--- src/rtl/rx_frame_ctrl_pkg.sv ---
// ---------------------------------------------------------------------------
// rx_pkg
// Shared types and constants for the UART receive control slice.
//   rx_state_t        : states of the frame sequencing FSM
//   RX_DATA_BITS_DEF  : default payload width
//   PARITY_ODD        : parity sense used when RX_PARITY_EN is defined
//                       (0 selects even parity)
// ---------------------------------------------------------------------------
package rx_pkg;

  localparam int RX_DATA_BITS_DEF = 8;

  localparam logic PARITY_ODD = 1'b0;

  typedef enum logic [2:0] {
    IDLE,
    CLEAR,
    RECEIVE,
    CHECK,
    LOAD
  } rx_state_t;

endpackage

--- src/rtl/rx_data_buff.sv ---
// ---------------------------------------------------------------------------
// rx_data_buff
// Output buffer holding the last good byte for the host, together with the
// data_ready / overrun_error handshake state.
// Ports:
//   clk            in   rising-edge clock
//   s_rst          in   synchronous active-high reset
//   load_buffer    in   1-cycle strobe from the FSM: capture packet_data
//   packet_data    in   payload to capture
//   data_read      in   host consumed rx_data (level)
//   rx_data        out  buffered byte
//   data_ready     out  rx_data holds an unread byte
//   overrun_error  out  an unread byte was overwritten
// ---------------------------------------------------------------------------
module rx_data_buff
  import rx_pkg::*;
#(
  parameter int DATA_BITS = RX_DATA_BITS_DEF
) (
  input  logic                 clk,
  input  logic                 s_rst,
  input  logic                 load_buffer,
  input  logic [DATA_BITS-1:0] packet_data,
  input  logic                 data_read,
  output logic [DATA_BITS-1:0] rx_data,
  output logic                 data_ready,
  output logic                 overrun_error
);

  logic [DATA_BITS-1:0] r_rxData;
  logic                 r_dataReady;
  logic                 r_overrun;

  // Buffer and handshake flags. A load always wins and keeps data_ready set,
  // even if the host reads in the same cycle, because the new byte has not
  // been seen yet. Overrun is raised only when the byte being replaced was
  // still unread and is not being read right now; any read clears it.
  always_ff @(posedge clk) begin
    if (s_rst) begin
      r_rxData    <= '0;
      r_dataReady <= 1'b0;
      r_overrun   <= 1'b0;
    end else if (load_buffer) begin
      r_rxData    <= packet_data;
      r_dataReady <= 1'b1;
      r_overrun   <= ~data_read & (r_overrun | r_dataReady);
    end else if (data_read) begin
      r_dataReady <= 1'b0;
      r_overrun   <= 1'b0;
    end
  end

  assign rx_data       = r_rxData;
  assign data_ready    = r_dataReady;
  assign overrun_error = r_overrun;

endmodule

--- src/rtl/rx_frame_ctrl.sv ---
// ---------------------------------------------------------------------------
// rx_frame_ctrl
// UART receive control unit: sequences one serial frame (start detect,
// shift-register clear, bit timing, stop/parity check, buffer load) and
// presents the byte through rx_data_buff.
// Optional feature macro: RX_PARITY_EN (even-parity check of each frame).
// Ports:
//   clk                 in   rising-edge clock
//   s_rst               in   synchronous active-high reset
//   start_bit_detected  in   1-cycle start pulse, honoured only in IDLE
//   packet_done         in   bit timer done, honoured only in RECEIVE
//   packet_data         in   received payload
//   stop_bit            in   received stop bit
//   parity_bit          in   received parity bit (RX_PARITY_EN only)
//   data_read           in   host consumed rx_data
//   enable_timer        out  bit timer run enable (RECEIVE)
//   sbc_clear           out  shift register / timer clear (CLEAR)
//   rx_data             out  buffered byte
//   data_ready          out  unread byte available
//   overrun_error       out  unread byte was overwritten
//   framing_error       out  last frame had a bad stop bit
//   parity_error        out  last frame had a parity mismatch
// ---------------------------------------------------------------------------
module rx_frame_ctrl
  import rx_pkg::*;
#(
  parameter int DATA_BITS = RX_DATA_BITS_DEF
) (
  input  logic                 clk,
  input  logic                 s_rst,
  input  logic                 start_bit_detected,
  input  logic                 packet_done,
  input  logic [DATA_BITS-1:0] packet_data,
  input  logic                 stop_bit,
  input  logic                 parity_bit,
  input  logic                 data_read,
  output logic                 enable_timer,
  output logic                 sbc_clear,
  output logic [DATA_BITS-1:0] rx_data,
  output logic                 data_ready,
  output logic                 overrun_error,
  output logic                 framing_error,
  output logic                 parity_error
);

  rx_state_t r_state;
  rx_state_t w_stateNext;
  logic      w_loadBuffer;
  logic      w_parityBad;
  logic      w_frameBad;
  logic      r_framingError;
  logic      r_parityError;

`ifdef RX_PARITY_EN
  assign w_parityBad = parity_bit != (^packet_data ^ PARITY_ODD);
`else
  // Parity is not checked in this build; the port stays for a fixed pinout.
  assign w_parityBad = parity_bit & 1'b0;
`endif

  assign w_frameBad = ~stop_bit | w_parityBad;

  // State register; reset takes priority over every other input.
  always_ff @(posedge clk) begin
    if (s_rst) begin
      r_state <= IDLE;
    end else begin
      r_state <= w_stateNext;
    end
  end

  // Next-state and Moore outputs. Each state lasts one cycle except IDLE
  // and RECEIVE, which wait on the start pulse and the bit timer.
  always_comb begin
    w_stateNext  = r_state;
    enable_timer = 1'b0;
    sbc_clear    = 1'b0;
    w_loadBuffer = 1'b0;
    case (r_state)
      IDLE: begin
        if (start_bit_detected) w_stateNext = CLEAR;
      end
      CLEAR: begin
        sbc_clear   = 1'b1;
        w_stateNext = RECEIVE;
      end
      RECEIVE: begin
        enable_timer = 1'b1;
        if (packet_done) w_stateNext = CHECK;
      end
      CHECK: begin
        w_stateNext = w_frameBad ? IDLE : LOAD;
      end
      LOAD: begin
        w_loadBuffer = 1'b1;
        w_stateNext  = IDLE;
      end
      default: w_stateNext = IDLE;
    endcase
  end

  // Error flags describe the most recent frame: cleared when a new frame
  // starts and written from the check result in CHECK, so a good frame
  // leaves them clear and a bad one keeps them until the next start.
  always_ff @(posedge clk) begin
    if (s_rst) begin
      r_framingError <= 1'b0;
      r_parityError  <= 1'b0;
    end else if (r_state == IDLE && start_bit_detected) begin
      r_framingError <= 1'b0;
      r_parityError  <= 1'b0;
    end else if (r_state == CHECK) begin
      r_framingError <= ~stop_bit;
      r_parityError  <= w_parityBad;
    end
  end

  assign framing_error = r_framingError;
  assign parity_error  = r_parityError;

  rx_data_buff #(
    .DATA_BITS(DATA_BITS)
  ) u_buff (
    .clk          (clk),
    .s_rst        (s_rst),
    .load_buffer  (w_loadBuffer),
    .packet_data  (packet_data),
    .data_read    (data_read),
    .rx_data      (rx_data),
    .data_ready   (data_ready),
    .overrun_error(overrun_error)
  );

endmodule

--- config.mk ---
export PLATFORM = ihp-sg13g2
export DESIGN_NAME = rx_frame_ctrl
export DESIGN_NICKNAME = d
export VERILOG_FILES = /design/src/rtl/rx_frame_ctrl_pkg.sv /design/src/rtl/rx_data_buff.sv /design/src/rtl/rx_frame_ctrl.sv
export SDC_FILE = /design/constraint.sdc
export NUM_CORES = 1
export LEC_CHECK = 0
export ABC_AREA = 1
export BUFFER_PORTS_ARGS = -buffer_cell sg13g2_buf_2
export CAP_MARGIN = 20
export CORE_AREA = 30 30 93 96
export CTS_BUF_LIST = sg13g2_buf_8
export CTS_CLUSTER_DIAMETER = 100
export DETAILED_ROUTE_END_ITERATION = 8
export DIE_AREA = 0 0 123 126
export GPL_ROUTABILITY_DRIVEN = 0
export MAX_ROUTING_LAYER = Metal4
export PLACE_DENSITY = 0.73
export SYNTH_ARGS = -nofsm -noshare
export SYNTH_HDL_FRONTEND = slang
export SYNTH_HIERARCHICAL = 1
export SYNTH_SLANG_ARGS = --single-unit
export TNS_END_PERCENT = 100
--- constraint.sdc ---
create_clock -name clk -period 0.8 [get_ports clk]
set_input_delay 0.12 -clock clk [delete_from_list [all_inputs] [get_ports clk]]
set_output_delay 0.12 -clock clk [all_outputs]
set_load 0.02 [all_outputs]
* Word level (Yosys, flattened, before mapping)
Index checks and enable logic that the tools add are counted.
Word-level totals: register bits 14, memory bits (writable) 0, logic and storage cells 30, bits in latches 0, bits in read-only memories 0, memories kept 0
Cells by class: reductions and logical operators 5, order comparisons 0, div/mod/pow operators 0, shift operators 0, equality and inequality tests 6, $mul 0, bitwise operators 4, muxes and demuxes 10, $add $sub $neg 0
Operators by type and width (count):
- $pmux W3 S4 | 1
- $mux W3 | 3
- $eq A3 B2 Y1 const B | 2
- $mux W1 | 6
- $ne A2 B2 Y1 const B | 2
- $eq A3 B1 Y1 const B | 1
- $eq A3 B3 Y1 const B | 1
- $logic_not A3 Y1 | 1
- $not A1 Y1 | 2
- $reduce_and A2 Y1 | 1
- $reduce_bool A2 Y1 | 1
- $reduce_or A2 Y1 | 1
- $and A1 B1 Y1 | 1
- $logic_and A1 B1 Y1 | 1
- $or A1 B1 Y1 | 1

* Longest topological paths before layout
Gate-level depths: netlist of the first run.
depth in word-level cells 3, depth in mapped cells 6, gate-level depth less buffers 5

* By module
The synthesis of the first run kept the hierarchy.
By module, submodules not included:
- rx_data_buff | seq. area each 489.9 um^2, times used 1, area each 1099.5 um^2, cells an instance 70
- rx_frame_ctrl | seq. area each 196.0 um^2, times used 1, area each 411.9 um^2, cells an instance 32

* Worst setup path after synthesis of the first run
OpenSTA, ideal clock, no wires.
path kind register to register, start reg r_state[2], end reg u_buff.r_rxData[2], in the netlist u_buff/rx_data[2], stages on the path, launching flop included 6, path slack -64 ps, library setup time 118 ps, data arrival time 746 ps, required time 682 ps, period minus slack after synthesis 864 ps, cells stage by stage dfrbpq_1 inv_2 nor3_1 inv_2 nand2_1 nor2b_2
On the way: cells in the longest elaborated chain, start to end 2
RTL lines:
- start: declaration | line rx_frame_ctrl.sv:46 | rx_state_t r_state;
- start signal: assignment | line rx_frame_ctrl.sv:68 | r_state <= w_stateNext;
- $eq A3 B3 Y1 | line rx_frame_ctrl.sv:79 | case (r_state)
- $mux W1 | line rx_frame_ctrl.sv:79
- named net w_loadBuffer | line rx_frame_ctrl.sv:48 | logic w_loadBuffer;
- end signal: assignment | line rx_data_buff.sv:44 | r_rxData <= packet_data;
- end: declaration | line rx_data_buff.sv:30 | logic [DATA_BITS-1:0] r_rxData;
The timed path passes the listed nets, and every way through them passes these cells. A chain may end at the register's enable or synchronous reset.

* Worst setup path after layout of the first run
start reg r_state[1], end out sbc_clear
On the way: cells in the longest elaborated chain, start to end 2
RTL lines:
- $eq A3 B1 Y1 | line rx_frame_ctrl.sv:79
- $mux W1 | line rx_frame_ctrl.sv:79
- end: declaration | line rx_frame_ctrl.sv:38 | output logic sbc_clear,
No other way between the ends.

==> results.md, run 1 <==
- Tightest Hold Check Type: in -> reg
- Power Density: between 800 and 900 nW/um^2
- CTS root buf: buf_8
- Overflow after GRT: 0
- Setup ws final: -6.39 ps
- Metal2 GRT Util: 0.0645
- Most frequent cells in the layout: buf_2, nand2_2, inv_1
- Max-fanout violation count: 0
- Tot Pwr: about 1.7 mW
- Metal3 Use GR: 0.0471
- Worst Path Buf+Inv: 4
- DIE WIDTH: 123 um
- Syn avg cell area: ~15 um^2
- Final setup vio count: 1
- Tap cell count: 0
- Critical Path Source: r_state[1]$_SDFFE_PP0P_
- Drt via density: between 4 and 5
- WP data required: slightly below 700 ps
- Fin. max-slew vios: 0
- Leakage power: ~130 nW
- Hold buffer count at cts: 0
- Nets: 171
- CTS Buffer Depth: 2
- Maximum clock rate: ~1200 MHz
- CTS tree: done
- R2R Setup Slk: ~40 ps
- Post-route ant nets: 0
- Hold depth: 4
- Ys Warns: 4
- Crit-path cells: buf_8, inv_8, nand3_1, inv_1, buf_8
- Seq cells post-synth: 14
- Synth cell types: 19
- DRC: 0
- Global Route Metal4 Usage: 0
- Min-Delay Endpoint: u_buff/overrun_error$_SDFFE_PP0P_
- Placed Cells: about 140
- Htree depth: 1
- DP HPWL: 2460 um
- Critical Path Slowest Stage Cell: dfrbpq_2
- Worst-path clk slew: roughly 30 ps
- Initial antenna violation count: 0
- Flip-flop and latch area: approximately 700 um^2
- Multi-input logic area: about 580 um^2
- Fin crit period: between 800 and 900 ps
- Ports: 29
- Initial Utilization: 0.377
- Worst path arrival time: 690 ps
- Largest net degree at the start of global routing: 9
- Most common cell after layout, fill and taps aside: buf_2
- Startpoint Class: flip-flop
- First-pass GRT wire length: about 4700 um
- Max-cap violations: 0
- Die area: about 15000 um^2
- Worst VDD drop: 5980 uV
- R2R depth: 6
- Vias in the first global route: approximately 740
- Drt wl/cell: 20.6 um
- Slew margin rel.: 0.942
- Hold Vio Cnt, Final: 0
- Worst hold path startpoint: data_read
- Mapped Cells: 102
- Vias post-DR: 678
- Register area share after synthesis: 0.454
- Area delta synth->final: 37.1%
- GRT Total Usage: 0.0382
- Worst Skew: roughly 0.71 ps
- TritonRoute pass-1 iters: 4
- Number of clock sinks: 14
- Ant diodes: 0
- Drt initial violations: 29
- Worst setup EP type: output pin
- DRT Wirelength: between 3000 and 4000 um
- Outcome: finished, violations left
- R2r startpoint: r_state[2]$_SDFFE_PP0P_
- TritonCTS buffer count: 3
- Synth Flop Type: dfrbpq_1
- Clk Latency, worst-skew pair: ~130 ps
- Failing checks: setup timing
- Worst setup path class: reg -> out
- Layout Cells excl Fill: approximately 150
- Final worst path period share: 1.01
- Top Usage Layer GRT: Metal2
- Core area: between 4000 and 5000 um^2
- Utilization after layout: 0.517
- Post-Syn Area: 1510 um^2
- Fillers: 245
- Row count: 17
- Crit Path Max Fanout: 4
- Tightest Pin Transition: about 140 ps
- RSZ-0062 raised after global routing: yes
- R2r endpoint: u_buff/rx_data[2]$_SDFFE_PP0P_
- # port buffers: 26
- Kind of cell adding the most delay to the critical path: buffers and inverters
- Most frequent CP cell: buf_8
- Die H: about 130 um
- Crit-path max cell delay: between 150 and 200 ps
- Layout cell share with drive strength beyond 1: 0.513
==> state kept, by name, summed over array words and instances, names as in the netlist <==
signal	flops
framing_error	1
u_buff/rx_data	8
r_state	3
u_buff/data_ready	1
u_buff/overrun_error	1
==> repair_timing <==
item                                    in CTS  in global routing
endpoints found under the setup margin       4                 14
resized for setup                            8                 16
pin swaps                                    2                  6
setup buffers                                3                  6
==> cells in the mapped netlist, types with 2 or more instances <==
master / n / area share
inv_1: 23 / 0.083
nand2_2: 17 / 0.12
nand2_1: 16 / 0.077
dfrbpq_1: 14 / 0.45
nor2b_2: 8 / 0.067
nand3_1: 5 / 0.030
nor2_1: 3 / 0.014
buf_16: 2 / 0.060
inv_2: 2 / 0.0096
nor2_2: 2 / 0.014
tiehi: 2 / 0.0096
==> worst max path at each step <==
stage | to | slack [ps] | depth (start not counted)
2_1_floorplan | u_buff/rx_data[0]$_SDFFE_PP0P_ | 70 | 5
3_3_place_gp | u_buff/rx_data[7]$_SDFFE_PP0P_ | 30 | 6
3_5_place_dp | u_buff/rx_data[7]$_SDFFE_PP0P_ | 20 | 6
4_1_cts | sbc_clear | 4 | 4
5_1_grt | sbc_clear | -50 | 5
6_report | sbc_clear | -6 | 5
==> routing by layer <==
layer / wire length [um] / vias up / share of wire
Metal1: - / 393 / -
Metal2: 1730 / 268 / 0.55
Metal3: 1390 / 17 / 0.44
Metal4: 49 / 0 / 0.015
Metal5: 0 / - / 0
==> cell type report <==
cell class / count / area share
tie cells: 15 / 0.0525
multi-input cells: 56 / 0.278
repair buffers: 40 / 0.211
clock buffers: 3 / 0.0342
inverters: 26 / 0.0902
flip-flops and latches: 14 / 0.334
==> stage by stage <==
step	TNS [ps]	instance area [um^2]	hold WS [ps]	setup WS [ps]
floorplan	0	1610	173	71.0
global placement	0	1810	273	25.4
detailed placement	0	1810	283	18.8
CTS	0	1950	175	3.80
global route	-71.7	2070	184	-50.7
finish	-6.39	2070	180	-6.39
==> tightest hold or removal path: stages <==
cell	delay, ps
buf_2	50
inv_1	40
nand2_2	30
nor2_2	30
==> power by group <==
group	switching, mW	internal [mW]
registers	0.0111	0.979
logic	0.116	0.125
clock network	0.155	0.277
total	0.282	1.38
==> cell families (layout without fill, tap and decap cells) <==
logic type	after synthesis	count (layout)	share of synthesized area
other	3	15	0.0144
DFF	14	14	0.454
AOI/OAI and AO/OA	2	2	0.0156
and+or+nand+nor	54	54	0.347
buffers and inverters	29	69	0.169
No activity file was read; power rests on OpenSTA's default activity.
==> inputs of run 2 (changes only) <==
--- a/config.mk
+++ b/config.mk
@@ -6,16 +6,16 @@
 export NUM_CORES = 1
 export LEC_CHECK = 0
 export ABC_AREA = 1
-export BUFFER_PORTS_ARGS = -buffer_cell sg13g2_buf_2
 export CAP_MARGIN = 20
 export CORE_AREA = 30 30 93 96
 export CTS_BUF_LIST = sg13g2_buf_8
 export CTS_CLUSTER_DIAMETER = 100
 export DETAILED_ROUTE_END_ITERATION = 8
 export DIE_AREA = 0 0 123 126
+export DONT_BUFFER_PORTS = 1
 export GPL_ROUTABILITY_DRIVEN = 0
 export MAX_ROUTING_LAYER = Metal4
-export PLACE_DENSITY = 0.73
+export PLACE_DENSITY = 0.64
 export SYNTH_ARGS = -nofsm -noshare
 export SYNTH_HDL_FRONTEND = slang
 export SYNTH_HIERARCHICAL = 1
==> constraint.sdc (replaced) <==
create_clock -name clk -period 0.8 [get_ports clk]
set_input_delay 0.04 -clock clk [delete_from_list [all_inputs] [get_ports clk]]
set_output_delay 0.04 -clock clk [all_outputs]
set_load 0.02 [all_outputs]
==> results.md, run 2 (synthesis results as in run 1) <==
- Drt wl/cell: 22.2 um (+7.8%)
- Drt via density: 4.44 (+0.93%)
- Worst path arrival time: 780 ps (+90 ps)
- Drt initial violations: 12 (-59%)
- Overflow after GRT: 0 (unchanged)
- First-pass GRT wire length: 4160 um (-11%)
- Tightest Pin Transition: 201 ps (+56.8 ps)
- Outcome: complete, no violations
- CTS Buffer Depth: 2 (unchanged)
- Max-cap violations: 0 (unchanged)
- Largest net degree at the start of global routing: 9 (unchanged)
- Tightest Hold Check Type: in -> reg
- Most common cell after layout, fill and taps aside: inv_1
- Die H: 126 um (unchanged)
- Tap cell count: 0 (unchanged)
- Ports: 29 (unchanged)
- TritonCTS buffer count: 3 (unchanged)
- DIE WIDTH: 123 um (unchanged)
- Leakage power: 149 nW (+12%)
- # port buffers: 0 (-100%)
- Critical Path Source: r_state[2]$_SDFFE_PP0P_
- Ant diodes: 0 (unchanged)
- WP data required: 820 ps (+140 ps)
- TritonRoute pass-1 iters: 4 (unchanged)
- Worst setup EP type: flip-flop
- Setup_tns: 0 ps (+6.39 ps)
- R2r startpoint: r_state[2]$_SDFFE_PP0P_
- DRC: 0 (unchanged)
- Initial antenna violation count: 0 (unchanged)
- DP HPWL: 2310 um (-5.9%)
- Design area: 1690 um^2 (-18%)
- Htree depth: 1 (unchanged)
- RSZ-0062 raised after global routing: yes
- CTS tree: done
- Fin crit period: 764 ps (-42.0 ps)
- DRT Wirelength: 2760 um (-13%)
- R2R depth: 6 (unchanged)
- Post-route ant nets: 0 (unchanged)
- Worst-path clk slew: 30 ps (about the same)
- Worst VDD drop: 12400 uV (+110%)
- Area delta synth->final: 12.1%
- Crit Path Max Fanout: 8 (+4)
- Final setup vio count: 0 (-1)
- Nets: 141 (-18%)
- Number of flip-flops under the largest register name: 8 (unchanged)
- Die area: 15500 um^2 (unchanged)
- Initial Utilization: 0.377 (unchanged)
- Slew margin rel.: 0.920 (-0.0227)
- Most frequent cells in the layout: inv_1, nand2_2, nand2_1
- Worst setup path class: reg -> reg
- Placement Cell Area: 1550 um^2 (-14%)
- Vias in the first global route: 606 (-18%)
- Power Density: 913 nW/um^2 (+14%)
- R2r endpoint: u_buff/rx_data[5]$_SDFFE_PP0P_
- Layout cell share with drive strength beyond 1: 0.331 (-0.182)
- Final worst path period share: 0.955 (-0.0525)
- CTS root buf: buf_8
- R2R Setup Slk: 40 ps (about the same)
- Number of clock sinks: 14 (unchanged)
- Row count: 17 (unchanged)
- Maximum clock rate: 1310 MHz (+5.5%)
- GRT Total Usage: 0.0351 (-0.00305)
- Clk Latency, worst-skew pair: 130 ps (about the same)
- Hold Vio Cnt, Final: 0 (unchanged)
- Setup crit end: u_buff/rx_data[5]$_SDFFE_PP0P_
- Max-fanout violation count: 0 (unchanged)
- Startpoint Class: flip-flop
- Vias post-DR: 551 (-19%)
- Worst Skew: 0.425 ps (-0.286 ps)
- Fin. max-slew vios: 0 (unchanged)
- Core area: 4010 um^2 (unchanged)
==> run 2: cell types whose count changed in the layout (fill, tap and decap cells not counted) <==
cell	previous run	this run
buf_2	27	1
buf_8	9	4
nand2_1	10	15
nand2_2	23	18
dfrbpq_1	11	13
dfrbpq_2	3	1
inv_8	3	1
dlygate4sd3_1	0	1
inv_2	1	2
inv_4	1	2
==> run 2: metal layers <==
| layer | track usage | part of all wire | wire length [um] |
|---|---|---|---|
| Metal5 | - | 0 | 0 |
| Metal4 | 0 | 0.0011 | 3 |
| Metal3 | 0.0437 | 0.45 | 1240 |
| Metal2 | 0.0589 | 0.55 | 1510 |
==> run 2: layout make-up <==
type                       count  area [um^2]
clock buffer                   3         70.8
fill                         266         2320
inverter                      26          169
multi-input combinational     56          559
sequential                    14          688
tie                           15          109
timing repair buffer          10         99.8
==> run 2: power by group <==
part / switching [mW] / internal (mW) / total, mW
registers: 0.0118 / 0.975 / 0.987
logic: 0.0830 / 0.0455 / 0.129
clock network: 0.154 / 0.277 / 0.431
==> run 2: worst min-delay path by stage <==
stage	slack, ps	cells past startpoint	start	to
6_report	20	3	s_rst	u_buff/rx_data[4]$_SDFFE_PP0P_
5_1_grt	20	3	s_rst	u_buff/rx_data[4]$_SDFFE_PP0P_
4_1_cts	20	3	s_rst	u_buff/rx_data[7]$_SDFFE_PP0P_
3_5_place_dp	110	1	s_rst	r_state[1]$_SDFFE_PP0P_
3_3_place_gp	100	1	s_rst	r_state[2]$_SDFFE_PP0P_
2_1_floorplan	90	1	s_rst	r_state[1]$_SDFFE_PP0P_
==> run 2: through the flow <==
| stage | setup WS (ps) | power, mW | hold slack (ps) | cells | util |
|---|---|---|---|---|---|
| 3_3_place_gp | 33.7 | 1.11 | 104 | 116 | 0.387 |
| 5_1_grt | -11.2 | 1.60 | 17.4 | 124 | 0.423 |
| 2_1_floorplan | 71.0 | 1.10 | 92.7 | 114 | - |
| 3_5_place_dp | 5.44 | 1.12 | 107 | 116 | 0.387 |
| 6_report | 35.6 | 1.55 | 18.0 | 124 | 0.423 |
| 4_1_cts | 3.47 | 1.56 | 17.6 | 121 | 0.415 |
==> run 2: what timing repair did <==
item / in CTS / in global routing
hold buffers: 1 / 0
endpoints found under the setup margin: 1 / 12
setup buffers: 1 / 3
hold endpoints to repair: 2 / 0
gates resized for setup: 4 / 3
pin swaps: 2 / 7
==> run 2: worst max-delay path, cell delays in order, from the launching register on <==
cell and delay, ps:
dfrbpq_2 190, inv_4 30, nor3_2 170, buf_8 150
nand2_2 50, nand2_2 40, nor2b_2 30
==> inputs of run 3 (changes only) <==
--- a/config.mk
+++ b/config.mk
@@ -7,17 +7,16 @@
 export LEC_CHECK = 0
 export ABC_AREA = 1
 export CAP_MARGIN = 20
-export CORE_AREA = 30 30 93 96
+export CORE_AREA = 22 22 85 88
 export CTS_BUF_LIST = sg13g2_buf_8
 export CTS_CLUSTER_DIAMETER = 100
 export DETAILED_ROUTE_END_ITERATION = 8
-export DIE_AREA = 0 0 123 126
+export DIE_AREA = 0 0 107 110
 export DONT_BUFFER_PORTS = 1
 export GPL_ROUTABILITY_DRIVEN = 0
 export MAX_ROUTING_LAYER = Metal4
-export PLACE_DENSITY = 0.64
+export PLACE_DENSITY = 0.57
 export SYNTH_ARGS = -nofsm -noshare
 export SYNTH_HDL_FRONTEND = slang
-export SYNTH_HIERARCHICAL = 1
 export SYNTH_SLANG_ARGS = --single-unit
 export TNS_END_PERCENT = 100
==> results.md, run 3 <==
- Crit-path max cell delay: 200 ps (about the same)
- Power Density: 1030 nW/um^2 (+13%)
- Worst Path Buf+Inv: 2 (unchanged)
- Worst setup path class: reg -> out
- Initial Utilization: 0.315 (-0.0617)
- Initial antenna violation count: 0 (unchanged)
- Drt initial violations: 29 (+17)
- Share of total power in the clock network: 0.276 (-0.003)
- TritonCTS buffer count: 3 (unchanged)
- Post-synthesis xor/xnor area fraction: 0 (unchanged)
- DIE WIDTH: 107 um (-13%)
- Area fraction of the dominant cell type after synthesis: 0.538 (+0.0847)
- Overflow after GRT: 0 (unchanged)
- Drt via density: 4.95 (+11%)
- Crit Path Max Fanout: 4 (-4)
- Post-Syn Area: 1270 um^2 (-16%)
- Fin. max-slew vios: 0 (unchanged)
- Synth Flop Type: dfrbpq_1
- Slew margin rel.: 0.944 (+0.0247)
- Fillers: 271 (+1.9%)
- DRT Wirelength: 2500 um (-9.1%)
- DP HPWL: 2070 um (-10%)
- Number of clock sinks: 14 (unchanged)
- Most common library cells after synthesis: nor2_1, dfrbpq_1, nand2_1
- Die area: 11800 um^2 (-24%)
- Mapped Cells: 82 (-20%)
- Htree depth: 1 (unchanged)
- Post-synthesis mux area share: 0 (unchanged)
- Simple-gate share of the synthesized area: 0.377 (+0.0306)
- Ant diodes: 0 (unchanged)
- Int Power: 1.32 mW (+2.1%)
- Tightest Pin Transition: 139 ps (-62.0 ps)
- Most frequent CP cell: buf_2
- Register area share after synthesis: 0.538 (+0.0847)
- CTS Buffer Depth: 2 (unchanged)
- Core area: 4040 um^2 (+0.77%)
- Post-synthesis compound-gate area fraction: 0.0142 (-0.00136)
- WP data required: 760 ps (-60 ps)
- Maximum clock rate: 1330 MHz (+1.8%)
- Tightest Hold Check Type: in -> reg
- Final hold slack: 23.5 ps (+5.49 ps)
- Hold Vio Cnt, Final: 0 (unchanged)
- Drt wl/cell: 23.4 um (+5.3%)
- Fin crit period: 751 ps (-13.5 ps)
- Most common cell after layout, fill and taps aside: nor2_1
- Largest family of logic cells by synthesized area: simple AND/OR/NAND/NOR gates
- Layout cell share with drive strength beyond 1: 0.187 (-0.144)
- Ys Warns: 1 (-3)
- Vias post-DR: 530 (-3.8%)
- TritonRoute pass-1 iters: 2 (-2)
- Sw Ratio: 0.165 (+0.00362)
- Row count: 17 (unchanged)
- CTS tree: done
- Most frequent cell after synthesis: nor2_1
- Utilization after layout: 0.381 (-0.0414)
- Vias in the first global route: 585 (-3.5%)
- Max-cap violations: 0 (unchanged)
- Placed Cells: 103 (-11%)
- Post-route ant nets: 0 (unchanged)
- Startpoint Class: flip-flop
- Outcome: complete, no violations
- Flop pwr share: 0.626 (-0.012)
- Tap cell count: 0 (unchanged)
- Sw Pwr: 0.261 mW (+4.8%)
- Area delta synth->final: 20.9%
- CTS root buf: buf_8
- Die H: 110 um (-13%)
- First-pass GRT wire length: 3930 um (-5.5%)
- Critical Path Slowest Stage Cell: dfrbpq_2
- Nets: 124 (-12%)
- Syn avg cell area: 15.5 um^2 (+4.8%)
- Layout Cells excl Fill: 107 (-14%)
- DRC: 0 (unchanged)
- Tot Pwr: 1.59 mW (+2.5%)
- # port buffers: 0 (unchanged)
- Combinational share of power: 0.098 (+0.015)
- Largest net degree at the start of global routing: 9 (unchanged)
- Worst-path clk slew: 30 ps (about the same)
- Most frequent cells in the layout: nor2_1, tiehi, nand2_1
- GRT Total Usage: 0.0445 (+0.00944)
- Worst VDD drop: 5900 uV (-52%)
- Stages on worst setup path: 4 (-2)
- Seq cells post-synth: 14 (unchanged)
- Hold depth: 2 (-1)
- Top cells by area, synth: dfrbpq_1, nor2_1, nand3b_1
- Post-CTS Setup Inserts: 0 (-1)
- R2R depth: 5 (-1)
- Kind of cell adding the most delay to the critical path: flip-flops
- Ports: 29 (unchanged)
- Largest area contributor in the netlist: dfrbpq_1
- Final setup vio count: 0 (unchanged)
- Setup_tns: 0 ps (unchanged)
- Clk Latency, worst-skew pair: 130 ps (about the same)
- Number of flip-flops under the largest register name: 8 (unchanged)
- Leakage power: 160 nW (+7.6%)
- Worst path arrival time: 710 ps (-70 ps)
- Max-fanout violation count: 0 (unchanged)
- Final worst path period share: 0.939 (-0.0169)
- RSZ-0062 raised after global routing: no
- Crit-path cells: buf_2, nor2_2, and2_1, buf_2
- Worst setup EP type: output pin
- Worst Skew: 2.96 ps (+2.53 ps)
- Synth cell types: 17 (-2)
[run 3: final timing paths]
path	from	end	slack, ps
setup reg to reg	r_state[2]$_SDFFE_PP0P_	u_buff.rx_data[0]$_SDFFE_PP0P_	110
hold reg to reg	u_buff.data_ready$_SDFFE_PP0P_	u_buff.data_ready$_SDFFE_PP0P_	330
setup / recovery	r_state[0]$_SDFFE_PP0P_	enable_timer	50
hold / removal	stop_bit	r_state[2]$_SDFFE_PP0P_	20
[run 3: layout make-up]
class                   instances  area [um^2]  share of cell area
flip-flops and latches         14          689               0.448
multi-input cells              56          499               0.324
clock buffers                   3         70.8              0.0459
repair buffers                 12          127              0.0824
tie cells                      15          109              0.0707
inverters                       7         45.4              0.0294
[run 3: power by group through the flow]
stage	logic [mW]	clock network [mW]	registers (mW)
6_report	0.156	0.438	0.992
5_1_grt	0.175	0.484	0.993
2_1_floorplan	0.0874	0	1.00
3_5_place_dp	0.147	0	0.999
4_1_cts	0.154	0.454	0.990
3_3_place_gp	0.146	0	0.999
[run 3: what timing repair did]
| action | 4_1_cts | 5_1_grt |
|---|---|---|
| endpoints found under the hold margin | 3 | 0 |
| gates resized for setup | 2 | 7 |
| gates cloned | 0 | 0 |
| hold buffers | 1 | 0 |
| setup endpoints to repair | 2 | 9 |
[run 3: per-stage QoR]
stage,worst slack [ps],instance area (um^2)
2_1_floorplan,88.0,1370
3_3_place_gp,76.6,1440
3_5_place_dp,49.4,1440
4_1_cts,6.57,1530
5_1_grt,0.147,1540
6_report,49.2,1540
[run 3: logic make-up (layout without fill, tap and decap cells)]
logic type / count (synthesis) / in the layout
compound gates: 2 / 2
buf+inv: 10 / 22
flops: 14 / 14
other cells: 2 / 15
simple gates: 54 / 54
[run 3: per-layer routing]
metal / global-route usage / up-vias / wire length (um)
Metal1: - / 307 / -
Metal2: 0.0780 / 223 / 1250
Metal3: 0.0532 / 0 / 1250
Metal4: 0 / 0 / 0
Metal5: - / - / 0
